File: src/rtl/fetch_ctrl_pkg.sv
// fetch_ctrl_pkg -- shared types and constants for the instruction-fetch
// controller.
//   PERF_W_DEFAULT : default width of the optional performance counters
//   fetch_state_e  : FSM state encoding. state_o exposes this encoding for debug.
//   branch_window  : true in the states where a taken branch is acted on.
package fetch_ctrl_pkg;

  localparam int unsigned PERF_W_DEFAULT = 32;

  typedef enum logic [2:0] {
    ST_HOLD     = 3'd0,
    ST_FETCH    = 3'd1,
    ST_MEM_WAIT = 3'd2,
    ST_STALL    = 3'd3,
    ST_REDIRECT = 3'd4
  } fetch_state_e;

  // HOLD has no valid PC yet. REDIRECT already carries a bubble in EX.
  // A taken branch is ignored in both of them.
  function automatic logic branch_window(input fetch_state_e s);
    logic ok;
    case (s)
      ST_FETCH, ST_MEM_WAIT, ST_STALL: ok = 1'b1;
      default:                         ok = 1'b0;
    endcase
    return ok;
  endfunction

endpackage

File: src/rtl/fetch_ctrl_sat_counter.sv
// sat_counter -- event counter that saturates at all-ones.
//   clk     : clock
//   rst_n   : asynchronous active-low reset (clears the count)
//   inc_i   : count one event at the coming edge
//   clear_i : synchronous clear; takes priority over inc_i
//   value_o : current count (registered)
module sat_counter #(
  parameter int unsigned WIDTH = 32
) (
  input  logic             clk,
  input  logic             rst_n,
  input  logic             inc_i,
  input  logic             clear_i,
  output logic [WIDTH-1:0] value_o
);

  logic [WIDTH-1:0] cnt_q;
  logic [WIDTH-1:0] cnt_d;

  // Next count: clear wins. Otherwise increment until all-ones, then hold.
  always_comb begin
    cnt_d = cnt_q;
    if (clear_i) begin
      cnt_d = '0;
    end else if (inc_i && (cnt_q != {WIDTH{1'b1}})) begin
      cnt_d = cnt_q + WIDTH'(1'b1);
    end else begin
      cnt_d = cnt_q;
    end
  end

  // Count register.
  always_ff @(posedge clk or negedge rst_n) begin
    if (!rst_n) begin
      cnt_q <= '0;
    end else begin
      cnt_q <= cnt_d;
    end
  end

  assign value_o = cnt_q;

endmodule

File: src/rtl/fetch_ctrl.sv
// fetch_ctrl -- instruction-fetch control FSM. It drives the PC enable, the
// branch selects and the pipeline flushes.
//   clk, reset            : clock, asynchronous active-low reset
//   imem_ready            : instruction memory returns the fetch this cycle
//   stall                 : hazard unit freeze request for IF/ID
//   br_valid/taken/uncond : branch resolution from EX
//   imem_req, pc_en       : fetch request, PC load enable
//   br_sel, uncond_sel    : PC datapath selects
//   flush_if, flush_id    : pipeline register invalidates
//   state_o               : current state encoding (debug)
//   perf_*_cnt            : saturating counters, present only when
//                           FETCH_CTRL_PERF_EN is defined
// Outputs are Mealy: they are decoded from the state register and the
// current inputs.
module fetch_ctrl
  import fetch_ctrl_pkg::*;
#(
  parameter int unsigned PERF_W = PERF_W_DEFAULT
) (
  input  logic       clk,
  input  logic       reset,
  input  logic       imem_ready,
  input  logic       stall,
  input  logic       br_valid,
  input  logic       br_taken,
  input  logic       br_uncond,
  output logic       imem_req,
  output logic       pc_en,
  output logic       br_sel,
  output logic       uncond_sel,
  output logic       flush_if,
  output logic       flush_id,
  output logic [2:0] state_o
`ifdef FETCH_CTRL_PERF_EN
  ,
  output logic [PERF_W-1:0] perf_stall_cnt,
  output logic [PERF_W-1:0] perf_flush_cnt,
  output logic [PERF_W-1:0] perf_wait_cnt
`endif
);

  fetch_state_e state_q;
  fetch_state_e state_d;
  logic         redirect_s;
  logic         imem_req_s;
  logic         pc_en_s;
  logic         br_sel_s;
  logic         uncond_sel_s;
  logic         flush_if_s;
  logic         flush_id_s;

  // A taken branch that is accepted this cycle. It overrides stall and imem_ready.
  assign redirect_s = br_valid & br_taken & branch_window(state_q);

  // Next-state and Mealy output decode.
  always_comb begin
    state_d      = state_q;
    imem_req_s   = 1'b0;
    pc_en_s      = 1'b0;
    br_sel_s     = 1'b0;
    uncond_sel_s = 1'b0;
    flush_if_s   = 1'b0;
    flush_id_s   = 1'b0;
    if (redirect_s) begin
      // imem_req still follows the state. Any outstanding fetch is dropped
      // because REDIRECT ignores imem_ready.
      imem_req_s   = (state_q != ST_STALL);
      pc_en_s      = 1'b1;
      br_sel_s     = 1'b1;
      uncond_sel_s = br_uncond;
      flush_if_s   = 1'b1;
      flush_id_s   = 1'b1;
      state_d      = ST_REDIRECT;
    end else begin
      case (state_q)
        ST_HOLD: begin
          state_d = ST_FETCH;
        end
        ST_FETCH: begin
          imem_req_s = 1'b1;
          if (stall) begin
            state_d = ST_STALL;
          end else if (!imem_ready) begin
            state_d = ST_MEM_WAIT;
          end else begin
            pc_en_s = 1'b1;
            state_d = ST_FETCH;
          end
        end
        ST_MEM_WAIT: begin
          // Stall is only examined once the pending fetch has returned.
          imem_req_s = 1'b1;
          if (!imem_ready) begin
            state_d = ST_MEM_WAIT;
          end else if (stall) begin
            state_d = ST_STALL;
          end else begin
            pc_en_s = 1'b1;
            state_d = ST_FETCH;
          end
        end
        ST_STALL: begin
          if (stall) begin
            state_d = ST_STALL;
          end else begin
            state_d = ST_FETCH;
          end
        end
        ST_REDIRECT: begin
          flush_if_s = 1'b1;
          state_d    = ST_FETCH;
        end
        default: begin
          state_d = ST_HOLD;
        end
      endcase
    end
  end

  // State register. Reset forces HOLD without waiting for a clock edge.
  always_ff @(posedge clk or negedge reset) begin
    if (!reset) begin
      state_q <= ST_HOLD;
    end else begin
      state_q <= state_d;
    end
  end

  // Gating with reset holds every output at 0 while reset is asserted, even
  // though the inputs are live.
  assign imem_req   = reset & imem_req_s;
  assign pc_en      = reset & pc_en_s;
  assign br_sel     = reset & br_sel_s;
  assign uncond_sel = reset & uncond_sel_s;
  assign flush_if   = reset & flush_if_s;
  assign flush_id   = reset & flush_id_s;
  assign state_o    = state_q;

`ifdef FETCH_CTRL_PERF_EN
  sat_counter #(.WIDTH(PERF_W)) u_stall_cnt (
    .clk     (clk),
    .rst_n   (reset),
    .inc_i   (state_q == ST_STALL),
    .clear_i (1'b0),
    .value_o (perf_stall_cnt)
  );

  sat_counter #(.WIDTH(PERF_W)) u_flush_cnt (
    .clk     (clk),
    .rst_n   (reset),
    .inc_i   (redirect_s),
    .clear_i (1'b0),
    .value_o (perf_flush_cnt)
  );

  sat_counter #(.WIDTH(PERF_W)) u_wait_cnt (
    .clk     (clk),
    .rst_n   (reset),
    .inc_i   (state_q == ST_MEM_WAIT),
    .clear_i (1'b0),
    .value_o (perf_wait_cnt)
  );
`else
  // PERF_W only sizes the counter ports. This build omits those ports.
  if (PERF_W == 0) begin : g_perf_w_unused
  end
`endif

endmodule

File: config.mk
export PLATFORM = ihp-sg13g2
export DESIGN_NAME = fetch_ctrl
export DESIGN_NICKNAME = d
export VERILOG_FILES = /design/src/rtl/fetch_ctrl_pkg.sv /design/src/rtl/fetch_ctrl_sat_counter.sv /design/src/rtl/fetch_ctrl.sv
export SDC_FILE = /design/constraint.sdc
export NUM_CORES = 1
export LEC_CHECK = 0
export BUFFER_PORTS_ARGS = -buffer_cell sg13g2_buf_2
export CAP_MARGIN = 40
export CELL_PAD_IN_SITES_DETAIL_PLACEMENT = 1
export CELL_PAD_IN_SITES_GLOBAL_PLACEMENT = 2
export CORE_AREA = 24 24 87 90
export CTS_CLUSTER_DIAMETER = 60
export DETAILED_ROUTE_END_ITERATION = 8
export DIE_AREA = 0 0 111 114
export PLACE_DENSITY_LB_ADDON = 0.1
export SLEW_MARGIN = 10
export SYNTH_ARGS = -nofsm -noshare
export SYNTH_HDL_FRONTEND = slang
export SYNTH_SLANG_ARGS = --single-unit
File: constraint.sdc
create_clock -name clk -period 0.8 [get_ports clk]
set_input_delay 0.12 -clock clk [delete_from_list [all_inputs] [get_ports clk]]
set_output_delay 0.12 -clock clk [all_outputs]
set_load 0.005 [all_outputs]
==> impl_metrics.env, run 1 <==
export IMPL_clock_skew_ns=0.000837
export IMPL_core_um2=3800
export IMPL_die_x_um=111
export IMPL_worst_endpoint_required_ns=0.68
export IMPL_die_height_um=114
export IMPL_drv_fanout=0
export IMPL_synth_top_area_share_pct=41.8
export IMPL_grt_setup_unrepaired="yes"
export IMPL_crit_path_max_fanout=3
export IMPL_std_cell_rows=16
export IMPL_slowest_delay_ns=0.19
export IMPL_die_area_um2=12700
export IMPL_arrival_ns=0.74
export IMPL_clock_latency_ns=0.13
export IMPL_largest_register_ff_count=3
export IMPL_powerDensity_nw_per_um2=1260
export IMPL_wl_metal2_um=681
export IMPL_critical_path_class="register to output port"
export IMPL_p_clk_share_pct=15.8
export IMPL_wl_metal4_um=0
export IMPL_slew_headroom_pct=90.7
export IMPL_internal_power_uw=548
export IMPL_cp_start_kind="register"
export IMPL_yosys_most_used_dff="dfrbpq_1"
export IMPL_track_usage_pct=1.68
export IMPL_place_hpwl_um=1120
export IMPL_synth_top_cells_by_count="3 x dfrbpq_1, 2 x a21o_1, 2 x a21oi_1, 2 x nand2b_1, 2 x nor3_1"
export IMPL_grt_max_degree=6
export IMPL_hold_viol=0
export IMPL_total_power_uw=791
export IMPL_yosysMostFrequentCell="dfrbpq_1"
export IMPL_first_pass_iters=2
export IMPL_maxCapViolCount=0
export IMPL_ir_drop_mv=1.61
export IMPL_yosysSeqAreaShare_pct=41.8
export IMPL_fin_crit_ns=0.859
export IMPL_setup_viol=6
export IMPL_route_detailed_drc=0
export IMPL_cts_root_buf="buf_2"
export IMPL_viasPerCell=4.63
export IMPL_area_growth_pct=78.9
export IMPL_wl_per_cell_um=25.2
export IMPL_period_share_pct=107
export IMPL_portBuffers=15
export IMPL_worstPathCellList="xnor2_1 -> nor3_2 -> a21o_1 -> buf_2"
export IMPL_drt_iter0_drc=12
export IMPL_cpMaxStageDelayCell="dfrbpq_2"
export IMPL_wirelength_um=1360
export IMPL_netlist_top_cells_area="dfrbpq_1 42%, a21o_1 7.2%, nor4_2 6.2%"
export IMPL_drive_above_1_share_pct=51.9
export IMPL_io_pins=16
export IMPL_setup_slack_ns=-0.0587
export IMPL_htree_levels=1
export IMPL_pre_cts_ws_ns=-0.0204
export IMPL_syn_inst=23
export IMPL_clk_path_buf_depth=2
export IMPL_nNetsFinal=62
export IMPL_p_leak_nw=196
export IMPL_postRouteAntennaNets=0
export IMPL_initial_utilization_pct=9.26
export IMPL_seqPwrFrac_pct=41.0
export IMPL_cts_tree="built"
export IMPL_synth_seq_cells=3
export IMPL_synth_area_um2=352
export IMPL_maxSlewViolCount=0
export IMPL_worst_pin_slew_ns=0.234
export IMPL_gr_total_overflow=0
export IMPL_p_comb_share_pct=43.2
export IMPL_vias=250
export IMPL_ctsHoldBuffers=0
export IMPL_gp_congestion=0.498
export IMPL_num_tap_cells=0
export IMPL_ys_types=17
export IMPL_min_path_type="input port to register"
export IMPL_grt_pass1_vias=303
export IMPL_fmax_ghz=1.16
export IMPL_clkTransAtPathRegs_ns=0.03
export IMPL_status="complete, but fails checks"
export IMPL_dr_wl_metal3_um=677
export IMPL_cp_end_kind="output port"
export IMPL_postSynthAreaPerCell_um2=15.3
export IMPL_p_sw_share_pct=30.7
export IMPL_yosys_warnings=1
export IMPL_antenna_found_initial=0
export IMPL_p_sw_uw=243
export IMPL_yosysTopAreaCell="dfrbpq_1"
export IMPL_grt_pass1_wl_um=2110
export IMPL_cts_inserted_buffers=3
export IMPL_synthesis_nets=30
export IMPL_cts_num_sinks=3
export IMPL_diodes=0
export IMPL_violations="negative setup slack"
[stage by stage]
stage	cell area (um2)	std cells	utilization (%)	hold WS [ns]	TNS, ns
floorplan	352	23	-	0.217	0
global placement	532	44	14.0	0.320	-0.0231
detailed placement	532	44	14.0	0.325	-0.0476
CTS	601	51	15.8	0.181	-0.289
global route	630	54	16.6	0.194	-0.780
finish	630	54	16.6	0.193	-0.284
[kinds of logic (layout without fill, tap and decap cells)]
group | after synthesis | count (layout) | synth area share (%)
buffers and inverters | 2 | 33 | 3.61
and+or+nand+nor | 13 | 13 | 38.1
DFF | 3 | 3 | 41.8
AOI/OAI and AO/OA | 4 | 4 | 12.4
xor gates and xnor gates | 1 | 1 | 4.12
[critical path: cells and delay by family (launching register included)]
kind,cells,cell delay (ns)
AO/OA/AOI/OAI,1,0.12
XOR/XNOR,1,0.11
buffers and inverters,1,0.07
flip-flops,1,0.19
AND/OR/NAND/NOR,1,0.10
[layout make-up]
| cell class | count | area [um2] |
|---|---|---|
| Fill cell | 307 | 3170 |
| Multi-Input combinational cell | 18 | 205 |
| Clock buffer | 3 | 27.2 |
| Clock inverter | 1 | 5.44 |
| Sequential cell | 3 | 152 |
| Timing Repair Buffer | 28 | 234 |
| Inverter | 1 | 5.44 |
[path summary, 6_finish.rpt]
kind | from | endpoint | slack, ns | cells after the start
hold / removal | br_valid | state_o[2]$_DFF_PN0_ | 0.19 | 3
setup / recovery | state_o[1]$_DFF_PN0_ | pc_en | -0.06 | 4
hold reg to reg | state_o[0]$_DFF_PN0_ | state_o[1]$_DFF_PN0_ | 0.45 | 3
min in group asynchronous | reset | state_o[1]$_DFF_PN0_ | 0.28 | 2
max in group asynchronous | reset | state_o[0]$_DFF_PN0_ | 0.50 | 2
setup reg to reg | state_o[2]$_DFF_PN0_ | state_o[1]$_DFF_PN0_ | 0.02 | 4
[layer usage]
layer,vias up,track usage (%),part of all wire (%)
Metal1,143,-,-
Metal2,107,3.70,50
Metal3,0,3.07,50
Metal4,0,0,0
Metal5,-,0,0
[power groups by stage]
stage | Combinational [mW] | Clock (mW) | Sequential, mW
detailed placement | 0.317 | 0 | 0.319
finish | 0.342 | 0.125 | 0.325
floorplan | 0.115 | 0 | 0.328
global route | 0.395 | 0.136 | 0.334
CTS | 0.339 | 0.128 | 0.326
global placement | 0.315 | 0 | 0.315
[cell usage in the layout (no fill, tap or decap)]
cell type	instances
a21oi_2	1
inv_1	2
nor2_2	1
buf_1	11
nand2_2	1
nand2b_1	2
nand3_1	1
or2_1	1
nor3_2	1
nor2_1	1
nor4_2	1
a21oi_1	1
a21o_1	2
nor2b_1	1
xnor2_1	1
buf_2	20
nor3_1	1
dfrbpq_2	3
and2_1	1
nor4_1	1
[timing repair]
| item | in CTS | in global routing |
|---|---|---|
| setup buffers | 3 | 3 |
| setup endpoints to repair | 6 | 7 |
| resized for setup | 4 | 2 |
| pin swaps | 2 | 1 |
(Power assumes the default switching activity.)
==> run 2, diff against run 1 <==
RECOVER_POWER = 50   (was unset)
REMOVE_ABC_BUFFERS = 1   (was unset)
==> run 2 against run 1 <==
  * The flow still finishes with violations (negative setup slack)
  * Cell count down 9.3%
  * Sequential cell count stayed put
  * Clock-buffer cell count stayed put
  * Global-route usage about the same
  * Largest cell class unchanged
==> impl_metrics.env, run 2 (same netlist as run 1, synthesis figures left out) <==
export IMPL_drive_above_1_share_pct=53.1
export IMPL_multi_input_area_um2=200
export IMPL_status="complete, but fails checks"
export IMPL_setup_slack_ns=-0.0927
export IMPL_hold_viol=0
export IMPL_reg2regPathDepth=5
export IMPL_clk_path_buf_depth=2
export IMPL_path_buf_inv=2
export IMPL_wl_per_cell_um=27.6
export IMPL_cp_end_kind="output port"
export IMPL_register_area_um2=152
export IMPL_cpMaxStageDelayCell="dfrbpq_2"
export IMPL_die_x_um=111
export IMPL_cp_start_kind="register"
export IMPL_slowest_delay_ns=0.20
export IMPL_holdWs_ns=0.170
export IMPL_num_tap_cells=0
export IMPL_ctsHoldBuffers=0
export IMPL_maxCapViolCount=0
export IMPL_worst_endpoint_required_ns=0.68
export IMPL_arrival_ns=0.77
export IMPL_r2r_setup_slack_ns=0.05
export IMPL_violations="negative setup slack"
export IMPL_final_common_cell="buf_2"
export IMPL_dr_wl_metal3_um=628
export IMPL_total_power_uw=806
export IMPL_grt_pass1_vias=271
export IMPL_portBuffers=15
export IMPL_nNetsFinal=57
export IMPL_htree_levels=1
export IMPL_fin_crit_ns=0.893
export IMPL_fillerInstances=307
export IMPL_gp_congestion=0.484
export IMPL_die_area_um2=12700
export IMPL_core_um2=3800
export IMPL_area_growth_pct=74.7
export IMPL_place_hpwl_um=1100
export IMPL_initial_utilization_pct=9.26
export IMPL_first_pass_iters=2
export IMPL_period_share_pct=112
export IMPL_vias=241
export IMPL_track_usage_pct=1.69
export IMPL_setup_viol=6
export IMPL_powerDensity_nw_per_um2=1310
export IMPL_wirelength_um=1350
export IMPL_ir_drop_mv=1.41
export IMPL_drv_fanout=0
export IMPL_min_path_cells=3
export IMPL_wl_metal4_um=0
export IMPL_reg2reg_from="state_o[2]$_DFF_PN0_"
export IMPL_final_cell_mix="17 x buf_2, 7 x buf_1, 3 x dfrbpq_2"
export IMPL_worstPathCellList="nor2_2 -> nor4_2 -> buf_1 -> buf_2"
export IMPL_wl_metal2_um=722
export IMPL_gr_total_overflow=0
export IMPL_critical_path_class="register to output port"
export IMPL_cts_root_buf="buf_2"
export IMPL_p_leak_nw=196
export IMPL_drt_iter0_drc=19
export IMPL_clock_skew_ns=0.00524
export IMPL_cts_inserted_buffers=3
export IMPL_clock_latency_ns=0.14
export IMPL_die_height_um=114
export IMPL_diodes=0
export IMPL_clkTransAtPathRegs_ns=0.03
export IMPL_std_cell_rows=16
export IMPL_maxSlewViolCount=0
export IMPL_rr_endpoint="state_o[0]$_DFF_PN0_"
export IMPL_grt_max_degree=6
export IMPL_grt_pass1_wl_um=2070
export IMPL_slew_headroom_pct=92.6
export IMPL_cts_tree="built"
export IMPL_fmax_ghz=1.12
export IMPL_route_detailed_drc=0
export IMPL_viasPerCell=4.92
export IMPL_dp_cells=43
export IMPL_largest_register_ff_count=3
export IMPL_postRouteAntennaNets=0
export IMPL_worstHoldEndpoint="state_o[2]$_DFF_PN0_"
export IMPL_io_pins=16
export IMPL_final_core_util_pct=16.2
export IMPL_final_setup_tns_ns=-0.441
export IMPL_worst_pin_slew_ns=0.186
export IMPL_min_path_type="input port to register"
export IMPL_fin_cells=49
export IMPL_worstHoldStart="br_valid"
export IMPL_grt_setup_unrepaired="yes"
export IMPL_antenna_found_initial=0
export IMPL_cts_num_sinks=3
export IMPL_path_delay_family="simple AND/OR/NAND/NOR gates"
export IMPL_crit_path_max_fanout=4
run 2: cell count changes in the layout (fill, tap and decap cells not counted), sizes merged:
cell  delta
buf      -5
run 2: repair_timing:
action | 4_1_cts | 5_1_grt
endpoints found under the setup margin | 6 | 10
setup buffers | 1 | 1
pin swaps | 4 | 1
gates resized for setup | 5 | 3
run 2: final cells by class:
type | count | area share [%]
flip-flops and latches | 3 | 24.8
clock inverters | 1 | 0.885
inverters | 1 | 0.885
multi-input cells | 18 | 32.4
repair buffers | 23 | 36.6
clock buffers | 3 | 4.42
run 2: worst max path at each step:
stage / start / end / depth (start not counted)
after CTS: state_o[2]$_DFF_PN0_ / uncond_sel / 3
after detailed placement: state_o[0]$_DFF_PN0_ / uncond_sel / 4
final: state_o[1]$_DFF_PN0_ / br_sel / 4
after global placement: state_o[1]$_DFF_PN0_ / pc_en / 4
after floorplan: state_o[1]$_DFF_PN0_ / uncond_sel / 3
after global routing: state_o[1]$_DFF_PN0_ / uncond_sel / 4
run 2: stage by stage:
step	instance area [um2]	setup WS [ns]
after detailed placement	524	0.0124
final	615	-0.0927
after floorplan	345	0.0532
after global placement	524	0.0109
after CTS	579	-0.0942
after global routing	615	-0.146
run 2: per-layer routing:
layer / part of all wire [%] / global-route usage, % / vias up
Metal5: 0 / 0 / -
Metal4: 0 / 0 / 0
Metal3: 47 / 2.61 / 0
Metal2: 53 / 4.40 / 109
Metal1: - / - / 132
run 2: tightest hold or removal path: stages:
cell and delay, ns:
buf_2 0.06, nand2_2 0.04, nor3_1 0.06
run 2: power by group:
group | total (mW) | internal (mW) | switching, mW
Combinational | 0.347 | 0.190 | 0.157
Sequential | 0.326 | 0.291 | 0.0349
Clock | 0.134 | 0.0770 | 0.0569
Total | 0.806 | 0.557 | 0.249
